$ cat src/rtl/debounce_pkg.sv
// Shared types and elaboration-time helpers for the pushbutton conditioner.
package debounce_pkg;

  typedef enum logic [1:0] {
    IDLE     = 2'd0,
    P_VERIFY = 2'd1,
    HELD     = 2'd2,
    R_VERIFY = 2'd3
  } deb_state_e;

  // True when a terminal count of (value-1) is reachable in a width-bit counter
  // without wrapping, and the value itself is a legal (non-zero) interval.
  function automatic bit count_fits(longint unsigned value, int unsigned width);
    if (value == 0) begin
      return 1'b0;
    end
    if (width >= 64) begin
      return 1'b1;
    end
    return value < (64'd1 << width);
  endfunction

endpackage

$ cat src/rtl/debounce_chan.sv
// One conditioned button: two-flop synchroniser, stable-time filter FSM,
// registered level and single-cycle press/release strobes with optional repeat.
module debounce_chan
  import debounce_pkg::*;
#(
  parameter int unsigned CNT_W         = 16,
  parameter int unsigned STABLE_CYCLES = 50000,
  parameter int unsigned REPEAT_EN     = 0,
  parameter int unsigned REP_W         = 24,
  parameter int unsigned REPEAT_DELAY  = 5000000,
  parameter int unsigned REPEAT_RATE   = 1000000
) (
  input  logic clk_i,
  input  logic rst_ni,
  input  logic sw_i,
  output logic level_o,
  output logic press_o,
  output logic release_o
);

  localparam logic [CNT_W-1:0] CNT_LAST   = CNT_W'(STABLE_CYCLES - 1);
  localparam logic [REP_W-1:0] DELAY_LAST = REP_W'(REPEAT_DELAY - 1);
  localparam logic [REP_W-1:0] RATE_LAST  = REP_W'(REPEAT_RATE - 1);

  logic             sync1_q, sync2_q;
  deb_state_e       state_q, state_d;
  logic [CNT_W-1:0] cnt_q, cnt_d;
  logic [REP_W-1:0] rcnt_q, rcnt_d;
  logic             first_q, first_d;
  logic             level_q, level_d;
  logic             press_q, press_d;
  logic             rel_q, rel_d;

  always_ff @(posedge clk_i) begin
    if (!rst_ni) begin
      sync1_q <= 1'b0;
      sync2_q <= 1'b0;
      state_q <= IDLE;
      cnt_q   <= '0;
      rcnt_q  <= '0;
      first_q <= 1'b0;
      level_q <= 1'b0;
      press_q <= 1'b0;
      rel_q   <= 1'b0;
    end else begin
      sync1_q <= sw_i;
      sync2_q <= sync1_q;
      state_q <= state_d;
      cnt_q   <= cnt_d;
      rcnt_q  <= rcnt_d;
      first_q <= first_d;
      level_q <= level_d;
      press_q <= press_d;
      rel_q   <= rel_d;
    end
  end

  always_comb begin
    state_d = state_q;
    cnt_d   = cnt_q;
    rcnt_d  = rcnt_q;
    first_d = first_q;
    level_d = level_q;
    press_d = 1'b0;
    rel_d   = 1'b0;

    unique case (state_q)
      IDLE: begin
        if (sync2_q) begin
          state_d = P_VERIFY;
          cnt_d   = '0;
        end
      end

      P_VERIFY: begin
        if (!sync2_q) begin
          state_d = IDLE;
        end else if (cnt_q == CNT_LAST) begin
          state_d = HELD;
          press_d = 1'b1;
          level_d = 1'b1;
          rcnt_d  = '0;
          first_d = 1'b0;
        end else begin
          cnt_d = cnt_q + CNT_W'(1);
        end
      end

      HELD: begin
        if (!sync2_q) begin
          state_d = R_VERIFY;
          cnt_d   = '0;
        end else if (REPEAT_EN != 0) begin
          // First repeat waits the long delay; later ones use the rate.
          if (rcnt_q == (first_q ? RATE_LAST : DELAY_LAST)) begin
            press_d = 1'b1;
            rcnt_d  = '0;
            first_d = 1'b1;
          end else begin
            rcnt_d = rcnt_q + REP_W'(1);
          end
        end
      end

      R_VERIFY: begin
        // A bounce back to HELD keeps rcnt/first so repeat timing resumes.
        if (sync2_q) begin
          state_d = HELD;
        end else if (cnt_q == CNT_LAST) begin
          state_d = IDLE;
          rel_d   = 1'b1;
          level_d = 1'b0;
        end else begin
          cnt_d = cnt_q + CNT_W'(1);
        end
      end

      default: begin
        state_d = IDLE;
      end
    endcase
  end

  assign level_o   = level_q;
  assign press_o   = press_q;
  assign release_o = rel_q;

endmodule

$ cat src/rtl/button_debounce_array.sv
// N independent pushbutton conditioners between raw board switches and game logic.
module button_debounce_array
  import debounce_pkg::*;
#(
  parameter int unsigned N             = 4,
  parameter int unsigned CNT_W         = 16,
  parameter int unsigned STABLE_CYCLES = 50000,
  parameter int unsigned REPEAT_EN     = 0,
  parameter int unsigned REP_W         = 24,
  parameter int unsigned REPEAT_DELAY  = 5000000,
  parameter int unsigned REPEAT_RATE   = 1000000
) (
  input  logic         CLK,
  input  logic         ACLR_L,
  input  logic [N-1:0] SW,
  output logic [N-1:0] LEVEL,
  output logic [N-1:0] PRESS,
  output logic [N-1:0] RELEASE
);

  if (!count_fits(longint'(STABLE_CYCLES), CNT_W)) begin : g_bad_stable
    $error("STABLE_CYCLES must be in 1 .. 2**CNT_W-1");
  end

  if (REPEAT_EN != 0 && (!count_fits(longint'(REPEAT_DELAY), REP_W) ||
                         !count_fits(longint'(REPEAT_RATE), REP_W))) begin : g_bad_repeat
    $error("REPEAT_DELAY and REPEAT_RATE must be in 1 .. 2**REP_W-1");
  end

  for (genvar i = 0; i < int'(N); i++) begin : g_chan
    debounce_chan #(
      .CNT_W        (CNT_W),
      .STABLE_CYCLES(STABLE_CYCLES),
      .REPEAT_EN    (REPEAT_EN),
      .REP_W        (REP_W),
      .REPEAT_DELAY (REPEAT_DELAY),
      .REPEAT_RATE  (REPEAT_RATE)
    ) u_chan (
      .clk_i    (CLK),
      .rst_ni   (ACLR_L),
      .sw_i     (SW[i]),
      .level_o  (LEVEL[i]),
      .press_o  (PRESS[i]),
      .release_o(RELEASE[i])
    );
  end

endmodule

$ cat config.mk
export PLATFORM = ihp-sg13g2
export DESIGN_NAME = button_debounce_array
export DESIGN_NICKNAME = d
export VERILOG_FILES = /design/src/rtl/debounce_pkg.sv /design/src/rtl/debounce_chan.sv /design/src/rtl/button_debounce_array.sv
export SDC_FILE = /design/constraint.sdc
export NUM_CORES = 1
export LEC_CHECK = 0
export BUFFER_PORTS_ARGS = -buffer_cell sg13g2_buf_4
export CAP_MARGIN = 0
export CORE_MARGIN = 20
export CORE_UTILIZATION = 45
export CTS_CLUSTER_SIZE = 6
export DETAILED_ROUTE_END_ITERATION = 8
export PLACE_DENSITY = 0.67
export SYNTH_ARGS = -nofsm -noshare
export SYNTH_HDL_FRONTEND = slang
export SYNTH_SLANG_ARGS = --single-unit
export TNS_END_PERCENT = 20
$ cat constraint.sdc
create_clock -name CLK -period 1.3 [get_ports CLK]
set_clock_uncertainty 0.15 [all_clocks]
set_input_delay 0 -clock CLK [delete_from_list [all_inputs] [get_ports CLK]]
set_output_delay 0 -clock CLK [all_outputs]
set_load 0.005 [all_outputs]
Yosys cells after proc, flatten, opt, wreduce, memory -nomap -nowiden
Index checks and enable logic that the tools add are counted.
{"block": "word_totals", "reg_bits": 92, "in_bits": 6, "output_inout_bits": 12, "wordCells": 189}
{"block": "op_classes", "add_sub_neg": 4, "n_eq_ne": 48, "n_mux": 76, "bitwise": 5, "reduce_logical": 28}
{"cell": "16-bit 2-to-1 mux", "count": 20}
{"cell": "16-bit case mux with 4 select lines", "count": 4}
{"cell": "16-bit by 1-bit adder with 16-bit output, second input constant", "count": 4}
{"cell": "16-bit equality test, second input constant", "count": 4}
{"cell": "2-bit 2-to-1 mux", "count": 24}
{"cell": "2-bit by 1-bit != test with 1-bit output, second input constant", "count": 16}
{"cell": "2-bit case mux with 4 select lines", "count": 4}
{"cell": "4-bit AND reduction", "count": 8}
{"cell": "1-bit 2-to-1 mux", "count": 20}
{"cell": "5-bit AND reduction", "count": 4}
{"cell": "2-bit equality test, second input constant", "count": 8}
{"cell": "2-bit != test, second input constant", "count": 8}
{"cell": "3-bit by 1-bit != test with 1-bit output, second input constant", "count": 4}
{"cell": "3-bit != test, second input constant", "count": 4}
{"cell": "3-bit AND reduction", "count": 4}
{"cell": "3-bit OR reduction", "count": 4}
{"cell": "2-bit by 1-bit equality test with 1-bit output, second input constant", "count": 4}
{"cell": "2-bit logical NOT", "count": 4}
{"cell": "1-bit case mux with 2 select lines", "count": 4}
{"cell": "2-bit nonzero test", "count": 4}
{"cell": "1-bit inverter", "count": 5}

Logic depth before layout (Yosys ltp)
Gate-level depths: netlist of run 1.
{"block": "logic_depth", "depth_word": 4, "mapped_depth": 7, "mapped_depth_nobuf": 5}

Cells and area by module
From an unflattened synthesis of run 1, not the netlist that was laid out.
{"block": "hier_totals", "hier_cells": 610, "area_unflattened_um2": 9616.3}
{"mod": "debounce_chan at g_chan[0].u_chan ...", "n_inst": 3, "cells_each": 158, "area_per_inst_um2": 2447.6, "seq_area_each_um2": 1126.7}
{"mod": "debounce_chan at g_chan[2].u_chan", "n_inst": 1, "cells_each": 136, "area_per_inst_um2": 2273.4, "seq_area_each_um2": 1126.7}

Least setup slack after synthesis of run 1
OpenSTA, ideal clock, no wires.
{"block": "synth_timing", "path_kind": "register to register", "from": "reg g_chan[0].u_chan.sync2_q", "to": "reg g_chan[0].u_chan.cnt_q[10]", "setup_time_ns": 0.122, "arrival_ns": 1.019, "setup_slack_ns": 0.009, "stages_incl_launch_ff": 8, "n_path_buf": 2, "synth_period_minus_slack_ns": 1.291, "path_cell_list": "dfrbpq_1 > buf_8 > xor2_1 > and4_1 > buf_8 > nand4_1 > xor2_1 > nor2_1"}
{"block": "synth_between", "elab_chain_cells": 2, "word_cells_on_any_way": 5, "classes_between": "eq/ne: 4; reduce/logical: 1"}
{"element": "start: declaration", "line": "debounce_chan.sv:25", "source": "logic sync1_q, sync2_q;"}
{"element": "start signal: assignment", "line": "debounce_chan.sv:47", "source": "sync2_q <= sync1_q;"}
{"element": "2-bit != test (no source line) or 2-bit by 1-bit != test with 1-bit output (tied branches)"}
{"element": "4-bit AND reduction (no source line) *"}
{"element": "end signal: assignment", "line": "debounce_chan.sv:49", "source": "cnt_q <= cnt_d;"}
{"element": "end: declaration", "line": "debounce_chan.sv:27", "source": "logic [CNT_W-1:0] cnt_q, cnt_d;"}
Mark *: on every way between the ends. The rest lies on a longest branch, timed or not.
A chain may end at the register's enable or synchronous reset.

Worst setup path after layout of run 1
{"block": "layout_timing", "from": "reg g_chan[3].u_chan.cnt_q[5]", "to": "reg g_chan[3].u_chan.cnt_q[13]"}
{"block": "layout_between", "elab_chain_cells": 4, "word_cells_on_any_way": 6, "classes_between": "add/sub: 1; eq/ne: 1; mux: 4"}
{"element": "start: declaration", "line": "debounce_chan.sv:27"}
{"element": "start signal: assignment", "line": "debounce_chan.sv:49"}
{"element": "16-bit by 1-bit adder with 16-bit output or 16-bit equality test (tied branches)"}
{"element": "16-bit 2-to-1 mux *", "line": "debounce_chan.sv:78, debounce_chan.sv:109"}
{"element": "16-bit 2-to-1 mux (on tied branches)", "line": "debounce_chan.sv:107, debounce_chan.sv:76"}
{"element": "16-bit case mux with 4 select lines *", "line": "debounce_chan.sv:67", "source": "unique case (state_q)"}
Mark *: on every way between the ends. The rest lies on a longest branch, timed or not. The select of a mux whose other input is x is not followed.

==> results of run 1 <==
-- registers in the layout (all words and copies together) (netlist names) --
register and flops:
g_chan.u_chan.level_o 4, g_chan.u_chan.press_o 4, g_chan.u_chan.state_q 8, g_chan.u_chan.cnt_q 64
g_chan.u_chan.sync2_q 4, g_chan.u_chan.sync1_q 4, g_chan.u_chan.release_o 4
-- worst paths after layout --
check / to / start / depth (start not counted)
setup / recovery: g_chan[3].u_chan.cnt_q[13] / g_chan[3].u_chan.cnt_q[5] / 6
hold / removal: g_chan[0].u_chan.sync2_q / g_chan[0].u_chan.sync1_q / 1
setup reg to reg: g_chan[3].u_chan.cnt_q[13] / g_chan[3].u_chan.cnt_q[5] / 6
hold reg to reg: g_chan[0].u_chan.sync2_q / g_chan[0].u_chan.sync1_q / 1
-- final cells by class --
cell class	count	area, sq um	area share (%)
Clock buffer	17	749	6.50
Multi-Input combinational cell	394	4080	35.4
Inverter	28	152	1.32
Sequential cell	92	4530	39.2
Timing Repair Buffer	140	1330	11.6
Tie cell	92	668	5.79
Clock inverter	4	21.8	0.189
-- stage by stage --
step / util [%] / TNS [ns] / total power, mW / hold slack (ns) / worst slack [ns]
floorplan: - / 0 / 4.01 / -0.0587 / 0.00883
global placement: 51.7 / 0 / 4.06 / 0.00734 / 0.0125
detailed placement: 51.7 / -0.104 / 4.07 / 0.00608 / -0.0527
CTS: 56.4 / 0 / 6.82 / 0.104 / 0.0000987
global route: 57.8 / -0.594 / 6.97 / 0.127 / -0.0650
finish: 57.8 / 0 / 6.78 / 0.112 / 0.0100
-- power by group --
part | internal, mW | switching (mW)
clock network | 1.85 | 0.872
logic | 0.0690 | 0.114
registers | 3.86 | 0.0120
-- synthesized netlist by cell type, types with 2 or more instances --
cell / n
dfrbpq_1: 92
nor2_1: 53
nand2_1: 45
a21oi_1: 42
buf_1: 38
o21ai_1: 38
nand3_1: 30
inv_1: 28
nand4_1: 25
nor3_1: 20
xor2_1: 17
and2_1: 16
xnor2_1: 13
and4_1: 12
mux2_1: 8
nand3b_1: 8
nor2b_1: 8
buf_2: 7
nor4_1: 7
or2_1: 7
or3_1: 7
or4_1: 7
a22oi_1: 6
buf_8: 5
nand2b_1: 5
nor4_2: 5
and3_1: 4
buf_4: 4
a21o_1: 3
a221oi_1: 3
nor3_2: 2
-- per-layer routing --
metal,up-vias,wire [microns]
Metal1,2327,-
Metal2,1913,8160
Metal3,81,6430
Metal4,2,456
Metal5,-,12
-- cell families (layout without fill, tap and decap cells) --
logic type             Yosys count  count (layout)
XOR/XNOR                        30              30
other                            1              92
AO/OA/AOI/OAI                   93              93
AND/OR/NAND/NOR                263             263
buffers and inverters           82             189
multiplexers                     8               8
flip-flops                      92              92
-- worst reg2reg max path, delay by kind of cell, from the launching register on --
| family | cells | stage delay (ns) |
|---|---|---|
| AOI/OAI and AO/OA | 1 | 0.07 |
| muxes | 1 | 0.16 |
| and+or+nand+nor | 3 | 0.46 |
| buffers and inverters | 1 | 0.12 |
| DFF | 1 | 0.20 |
-- what timing repair did --
item,in CTS,in global routing
endpoints found under the setup margin,9,60
pin swaps,5,39
setup buffers,0,16
hold endpoints to repair,29,0
gates resized for setup,2,46
hold buffers,9,0
==> impl_metrics.json, run 1 <==
{
  "layout_commonest_cell": "tiehi",
  "synth_cells": 569,
  "detail-route-antenna-nets": 0,
  "wl_per_cell_microns": 19.6,
  "cts_tree": "done",
  "grt-busiest-layer": "Metal2",
  "num_antenna_cells": 0,
  "path_delay_family": "simple AND/OR/NAND/NOR gates",
  "fp.coreArea_sq_mm": 0.0199,
  "synth_ff_type": "dfrbpq_1",
  "ir_drop_uv": 11200,
  "fanout_violations": 1,
  "synth_mux_area_share_pct": 1.58,
  "grt_pass1_vias": 4305,
  "gp_congestion": 0.484,
  "die_width_microns": 183,
  "ys_ff_latch": 92,
  "gr-usage-metal4_pct": 0.108,
  "grt_util_metal2_pct": 15.8,
  "tightest_slew_ns": 0.323,
  "critical_path_arrival_ns": 1.31,
  "fp.dieH_microns": 183,
  "cts_num_sinks": 92,
  "crit_required_ns": 1.32,
  "io_buffer_count": 17,
  "syn_to_final_growth_pct": 25.8,
  "crit_buf_inv": 1,
  "yosys.area.top_type": "dfrbpq_1",
  "violations": "fanout limit",
  "cts-root-buf": "buf_8",
  "rsz0062_at_grt": "yes",
  "tapCellCount": 0,
  "yosys.cell_types.count": 35,
  "cts_max_path_buffers": 2,
  "synth_compound_area_share_pct": 9.67,
  "hold_violations": 0,
  "synth_comb_area_leader": "simple AND/OR/NAND/NOR gates",
  "placedInstanceArea_sq_mm": 0.0103,
  "finalSetupViolCount": 0,
  "syn-cell-area_sq_mm": 0.00917,
  "drv_slew": 0,
  "status": "finished, violations left",
  "timing.final.crit_share_pct": 99.2,
  "clock_latency_ns": 0.29,
  "clk_pin_slew_worst_paths_ns": 0.03,
  "cp_cell_sequence": "nand4_1 > buf_2 > nor4_2 > nand3_1 > mux2_1 > a21oi_2",
  "critPathLaunchType": "register",
  "start_util_pct": 46.0,
  "endpoint_kind": "register",
  "grt-ovfl-total": 0,
  "layout-drive-gt1-share_pct": 13.2,
  "routed_via_density": 5.64,
  "core.rowCount": 37,
  "drt-initial-drc-count": 247,
  "firstDrtPassIters": 4,
  "r2r_slack_ns": 0.01,
  "yosys.area_share.simple_pct": 27.5,
  "n_fill_cell": 1073,
  "yosysWarnings": 1,
  "htreeDepth": 4,
  "dp_cells": 721,
  "cp_max_fo": 4,
  "slowest_stage": "dfrbpq_2",
  "crit_type": "register to register",
  "fin_cells": 767,
  "dp_hpwl_microns": 10900,
  "grt_max_degree": 17,
  "hold_path.class": "register to register",
  "drc_errors": 0,
  "drt_wl_total_microns": 15100,
  "post-route-cell-area_sq_mm": 0.0115,
  "yosysSeqAreaShare_pct": 49.2,
  "track_usage_pct": 6.20,
  "synthTopCellsByArea": "dfrbpq_1 (49%), nor2_1 (4.2%), a21oi_1 (4.2%), o21ai_1 (3.8%), nand2_1 (3.6%)",
  "antenna_found_initial": 0,
  "layout_common_cells": "tiehi (92), buf_1 (85), dfrbpq_1 (82)",
  "grtUsagemetal3_pct": 9.64,
  "cts_buffers": 17,
  "avgSynthCellArea_sq_um": 16.1,
  "maxCapViolations": 0,
  "route.vias.total": 4323,
  "synth_top_area_share_pct": 49.2,
  "finalCriticalPeriod_ns": 1.29,
  "grt_pass1_wl_microns": 24700,
  "synthXorXnorAreaFrac_pct": 4.75,
  "slew_headroom_pct": 87.1,
  "design.die.area_sq_mm": 0.0334,
  "max_freq_mhz": 775,
  "p_leak_nw": 589,
  "ios": 18,
  "powerDensity_mw_per_mm2": 588,
  "nNetsFinal": 771,
  "cpPeakStageDelay_ns": 0.20
}
(Power assumes the default switching activity.)
==> inputs of run 2 (changes only) <==
--- a/config.mk
+++ b/config.mk
@@ -5,7 +5,7 @@
 export SDC_FILE = /design/constraint.sdc
 export NUM_CORES = 1
 export LEC_CHECK = 0
-export BUFFER_PORTS_ARGS = -buffer_cell sg13g2_buf_4
+export BUFFER_PORTS_ARGS = -buffer_cell sg13g2_buf_1
 export CAP_MARGIN = 0
 export CORE_MARGIN = 20
 export CORE_UTILIZATION = 45
@@ -14,5 +14,6 @@
 export PLACE_DENSITY = 0.67
 export SYNTH_ARGS = -nofsm -noshare
 export SYNTH_HDL_FRONTEND = slang
+export SYNTH_HIERARCHICAL = 1
 export SYNTH_SLANG_ARGS = --single-unit
 export TNS_END_PERCENT = 20
==> impl_metrics.json, run 2 <==
{
  "crit_type": "register to register",
  "rsz0062_at_grt": "yes",
  "slew_headroom_pct": 91.3,
  "critPathLaunchType": "register",
  "fp.dieH_microns": 186,
  "synthTopCellsByArea": "dfrbpq_1 (47%), nor3_1 (7.0%), a21oi_1 (6.0%), o21ai_1 (5.0%), and2_1 (2.9%)",
  "drc_errors": 0,
  "drv_slew": 0,
  "route.vias.total": 5239,
  "n_fill_cell": 1056,
  "grt-ovfl-total": 0,
  "wl_per_cell_microns": 20.7,
  "regMostFlops": "g_chan.u_chan/cnt_q",
  "placedInstanceArea_sq_mm": 0.0110,
  "cts_num_sinks": 92,
  "layout_commonest_cell": "buf_1",
  "fp.coreArea_sq_mm": 0.0204,
  "hold_violations": 0,
  "routed_via_density": 5.97,
  "tapCellCount": 0,
  "nNetsFinal": 872,
  "grt_max_degree": 17,
  "clk_pin_slew_worst_paths_ns": 0.03,
  "timing.final.crit_share_pct": 105,
  "finalCriticalPeriod_ns": 1.37,
  "cts_max_path_buffers": 2,
  "pwr-share-comb_pct": 2.4,
  "clock_latency_ns": 0.30,
  "io_buffer_count": 17,
  "ios": 18,
  "tightest_slew_ns": 0.217,
  "synth_top_area_share_pct": 46.9,
  "crit_required_ns": 1.32,
  "powerDensity_mw_per_mm2": 544,
  "num_antenna_cells": 0,
  "drt_wl_total_microns": 18200,
  "yosysMostFrequentCell": "dfrbpq_1",
  "maxCapViolations": 0,
  "hold_path.class": "input pin to register",
  "endpoint_kind": "register",
  "grtUsagemetal3_pct": 10.2,
  "net-switching-power_mw": 1.01,
  "cp_max_fo": 6,
  "yosys.cell_types.count": 35,
  "gr-usage-metal4_pct": 0.0784,
  "power_frac_clock_pct": 41.2,
  "finalSetupViolCount": 37,
  "detailedPlace.worstSlack_ns": -0.136,
  "fin_setup_tns_ns": -1.15,
  "layout_setup_ws_ns": -0.0714,
  "yosysSeqAreaShare_pct": 46.9,
  "largest_register_ffs": 64,
  "yosys.area.top_type": "dfrbpq_1",
  "avgSynthCellArea_sq_um": 15.8,
  "start_util_pct": 47.1,
  "gp_congestion": 0.479,
  "drt-initial-drc-count": 288,
  "ys_ff_latch": 92,
  "yosysWarnings": 7,
  "synth_ff_type": "dfrbpq_1",
  "post-route-cell-area_sq_mm": 0.0126,
  "antenna_found_initial": 0,
  "seqPwrFrac_pct": 56.4,
  "layout_common_cells": "buf_1 (129), tiehi (92), dfrbpq_1 (71)",
  "grt_pass1_wl_microns": 29400,
  "cts_buffers": 17,
  "whs_ns": 0.0728,
  "reg_top3": "g_chan.u_chan/cnt_q x64, g_chan.u_chan/state_q x8",
  "synth_cells": 610,
  "die_width_microns": 186,
  "firstDrtPassIters": 5,
  "core.rowCount": 37,
  "detail-route-antenna-nets": 0,
  "grt-busiest-layer": "Metal2",
  "critical_path_arrival_ns": 1.39,
  "drt-metal2-wl_microns": 9860,
  "grt_pass1_vias": 4965,
  "max_freq_mhz": 729,
  "fanout_violations": 1,
  "switching_share_pct": 14.7,
  "wl_metal3_microns": 7280,
  "cts-root-buf": "buf_8",
  "syn-cell-area_sq_mm": 0.00962,
  "synth_common_cells": "dfrbpq_1 (92), nor3_1 (74), a21oi_1 (64)",
  "syn_to_final_growth_pct": 31.0,
  "design.die.area_sq_mm": 0.0347,
  "violations": "fanout limit, setup timing",
  "track_usage_pct": 7.16,
  "cts_tree": "done",
  "layout-drive-gt1-share_pct": 17.5,
  "htreeDepth": 4,
  "internal_power_mw": 5.84,
  "grt_util_metal2_pct": 19.5,
  "status": "finished, violations left",
  "wl_metal4_microns": 1070,
  "dp_hpwl_microns": 13400,
  "ir_drop_uv": 9450,
  "p_leak_nw": 559
}
## run 2: cell families after synthesis
kind of cell              share of synthesized area (%)
and+or+nand+nor                                    30.3
AOI/OAI and AO/OA                                  13.5
DFF                                                46.9
buffers and inverters                              6.45
xor gates and xnor gates                           1.51
muxes                                              1.15
other                                             0.302
## run 2: power by group through the flow
stage	sequential (mW)	clock (mW)	combinational, mW
after detailed placement	3.90	0	0.140
after global routing	3.86	3.00	0.183
after global placement	3.90	0	0.137
after CTS	3.86	2.90	0.152
after floorplan	3.90	0	0.102
final	3.86	2.83	0.162
## run 2: final cells by class
type                       instances  area (sq um)  area share, %
clock inverter                     4          21.8          0.173
sequential                        92          4550           36.1
clock buffer                      27           822           6.53
multi-input combinational        452          4740           37.6
inverter                          39           214           1.70
timing repair buffer             172          1580           12.6
tie                               92           668           5.30
## run 2: final timing paths
| check | start | endpoint | slack [ns] | cells after the start |
|---|---|---|---|---|
| min | SW[3] | g_chan[3].u_chan/sync1_q | 0.07 | 3 |
| max reg2reg | g_chan[0].u_chan/cnt_q[0] | g_chan[0].u_chan/cnt_q[2] | -0.07 | 7 |
| min reg2reg | g_chan[1].u_chan/sync1_q | g_chan[1].u_chan/sync2_q | 0.11 | 1 |
| max | g_chan[0].u_chan/cnt_q[0] | g_chan[0].u_chan/cnt_q[2] | -0.07 | 7 |
## run 2: repair_timing
| action | 4_1_cts | 5_1_grt |
|---|---|---|
| setup buffers | 1 | 21 |
| gates resized for setup | 25 | 62 |
| pin swaps | 8 | 39 |
| endpoints found under the hold margin | 30 | 0 |
| hold buffers | 6 | 0 |
| endpoints found under the setup margin | 43 | 77 |
## run 2: layer usage
metal	vias up	part of all wire [%]
Metal1	2712	-
Metal2	2339	54
Metal3	188	40
Metal4	0	5.9
Metal5	-	0
## run 2: critical path, cell delays in order, from the launching register on
cell,delay [ns]
dfrbpq_2,0.18
nand4_1,0.15
buf_1,0.11
nor4_2,0.10
and4_2,0.23
buf_2,0.13
o21ai_1,0.08
a21oi_1,0.10
## run 2: metrics by stage
step | util [%] | power, mW | instances
4_1_cts | 59.2 | 6.91 | 857
2_1_floorplan | - | 4.00 | 698
3_3_place_gp | 53.9 | 4.04 | 819
5_1_grt | 61.7 | 7.05 | 878
3_5_place_dp | 53.9 | 4.04 | 819
6_report | 61.7 | 6.85 | 878
==> inputs of run 3 (changes only) <==
==> constraint.sdc (replaced) <==
create_clock -name CLK -period 1.3 [get_ports CLK]
set_clock_uncertainty 0.15 [all_clocks]
set_input_delay 0.065 -clock CLK [delete_from_list [all_inputs] [get_ports CLK]]
set_output_delay 0.065 -clock CLK [all_outputs]
set_load 0.005 [all_outputs]
==> impl_metrics.json, run 3 (synthesized netlist as in run 2, its figures left out) <==
{
  "status": "finished, violations left",
  "violations": "fanout limit, setup timing",
  "total_power_mw": 6.86,
  "largest_register_ffs": 64,
  "start_util_pct": 47.1,
  "grt-ovfl-total": 0,
  "fanout_violations": 1,
  "cts_buffers": 17,
  "gp_congestion": 0.493,
  "drt-metal2-wl_microns": 9930,
  "cpPeakStageDelay_ns": 0.18,
  "detail-route-antenna-nets": 0,
  "timing.final.crit_share_pct": 104,
  "cp_cell_sequence": "nand4_1 > buf_1 > nor4_2 > buf_2 > a221oi_1 > nor4_2 > nor3_1",
  "routed_via_density": 6.01,
  "drt-initial-drc-count": 321,
  "fp.dieH_microns": 186,
  "fin_setup_tns_ns": -0.287,
  "drt_wl_total_microns": 18100,
  "layout_common_cells": "buf_1 (142), tiehi (92), dfrbpq_1 (72)",
  "htreeDepth": 4,
  "top_layer": "Metal5",
  "grt_pass1_wl_microns": 29000,
  "crit_required_ns": 1.33,
  "layout-drive-gt1-share_pct": 15.0,
  "grt_max_degree": 17,
  "syn_to_final_growth_pct": 29.4,
  "design.die.area_sq_mm": 0.0347,
  "grt_pass1_vias": 4968,
  "cts_num_sinks": 92,
  "tightest_slew_ns": 0.242,
  "layout_commonest_cell": "buf_1",
  "firstDrtPassIters": 5,
  "hold_path.class": "register to register",
  "drc_errors": 0,
  "rsz0062_at_grt": "yes",
  "final_util_pct": 61.0,
  "regMostFlops": "g_chan.u_chan/cnt_q",
  "fp.coreArea_sq_mm": 0.0204,
  "n_fill_cell": 1067,
  "wl_metal4_microns": 969,
  "layout_setup_ws_ns": -0.0465,
  "nNetsFinal": 873,
  "route.vias.total": 5283,
  "track_usage_pct": 7.04,
  "tapCellCount": 0,
  "clock_latency_ns": 0.30,
  "placedInstanceArea_sq_mm": 0.0110,
  "cpMostUsedCell": "nor4_2",
  "path_delay_family": "simple AND/OR/NAND/NOR gates",
  "die_width_microns": 186,
  "cp_max_fo": 4,
  "drv_slew": 0,
  "critical_path_arrival_ns": 1.37,
  "finalCriticalPeriod_ns": 1.35,
  "core.rowCount": 37,
  "p_leak_nw": 564,
  "finalSetupViolCount": 19,
  "slowest_stage": "dfrbpq_2",
  "slew_headroom_pct": 90.3,
  "reg_top3": "g_chan.u_chan/cnt_q x64, g_chan.u_chan/state_q x8",
  "crit_type": "register to register",
  "io_buffer_count": 17,
  "ios": 18,
  "post-route-cell-area_sq_mm": 0.0124,
  "clk_pin_slew_worst_paths_ns": 0.03,
  "crit_buf_inv": 2,
  "critPathLaunchType": "register",
  "max_freq_mhz": 743,
  "maxCapViolations": 0,
  "endpoint_kind": "register",
  "dp_hpwl_microns": 12900,
  "whs_ns": 0.112,
  "cts_max_path_buffers": 2,
  "multiInputGateArea_sq_mm": 0.00467,
  "cts_tree": "done",
  "dp_cells": 820,
  "wl_per_cell_microns": 20.5,
  "powerDensity_mw_per_mm2": 551,
  "wl_metal3_microns": 7110,
  "antenna_found_initial": 0,
  "ir_drop_uv": 9030,
  "num_antenna_cells": 0,
  "cts-root-buf": "buf_8",
  "fin_cells": 879,
  "seq_area_sq_mm": 0.00454,
  "hold_violations": 0,
  "detailedPlace.worstSlack_ns": -0.0601
}
run 3: cell type report:
type,count,share of cell area (%)
clock buffer,27,6.61
clock inverter,4,0.175
inverter,39,1.72
multi-input combinational,452,37.6
sequential,92,36.5
tie,92,5.37
timing repair buffer,173,12.0
run 3: layer usage:
metal	track usage, %	vias to the layer above
Metal4	0	6
Metal3	10.4	213
Metal5	0	-
Metal2	18.7	2348
Metal1	-	2716
run 3: timing repair:
item	in CTS	in global routing
pin swaps	7	33
endpoints found under the setup margin	47	79
setup buffers	5	19
gates resized for setup	22	40
endpoints found under the hold margin	6	0
hold buffers	5	0
run 3: path summary, 6_finish.rpt:
| kind | from | end | slack, ns | cells past startpoint |
|---|---|---|---|---|
| worst max-delay path | g_chan[1].u_chan/cnt_q[1] | g_chan[1].u_chan/cnt_q[15] | -0.05 | 7 |
| worst min-delay path | g_chan[3].u_chan/sync1_q | g_chan[3].u_chan/sync2_q | 0.11 | 1 |
| worst max register to register | g_chan[1].u_chan/cnt_q[1] | g_chan[1].u_chan/cnt_q[15] | -0.05 | 7 |
| worst min register to register | g_chan[3].u_chan/sync1_q | g_chan[3].u_chan/sync2_q | 0.11 | 1 |
run 3: report_power, final:
group / internal, mW / switching [mW]
combinational: 0.0492 / 0.109
sequential: 3.85 / 0.0104
clock: 1.94 / 0.896
total: 5.84 / 1.02
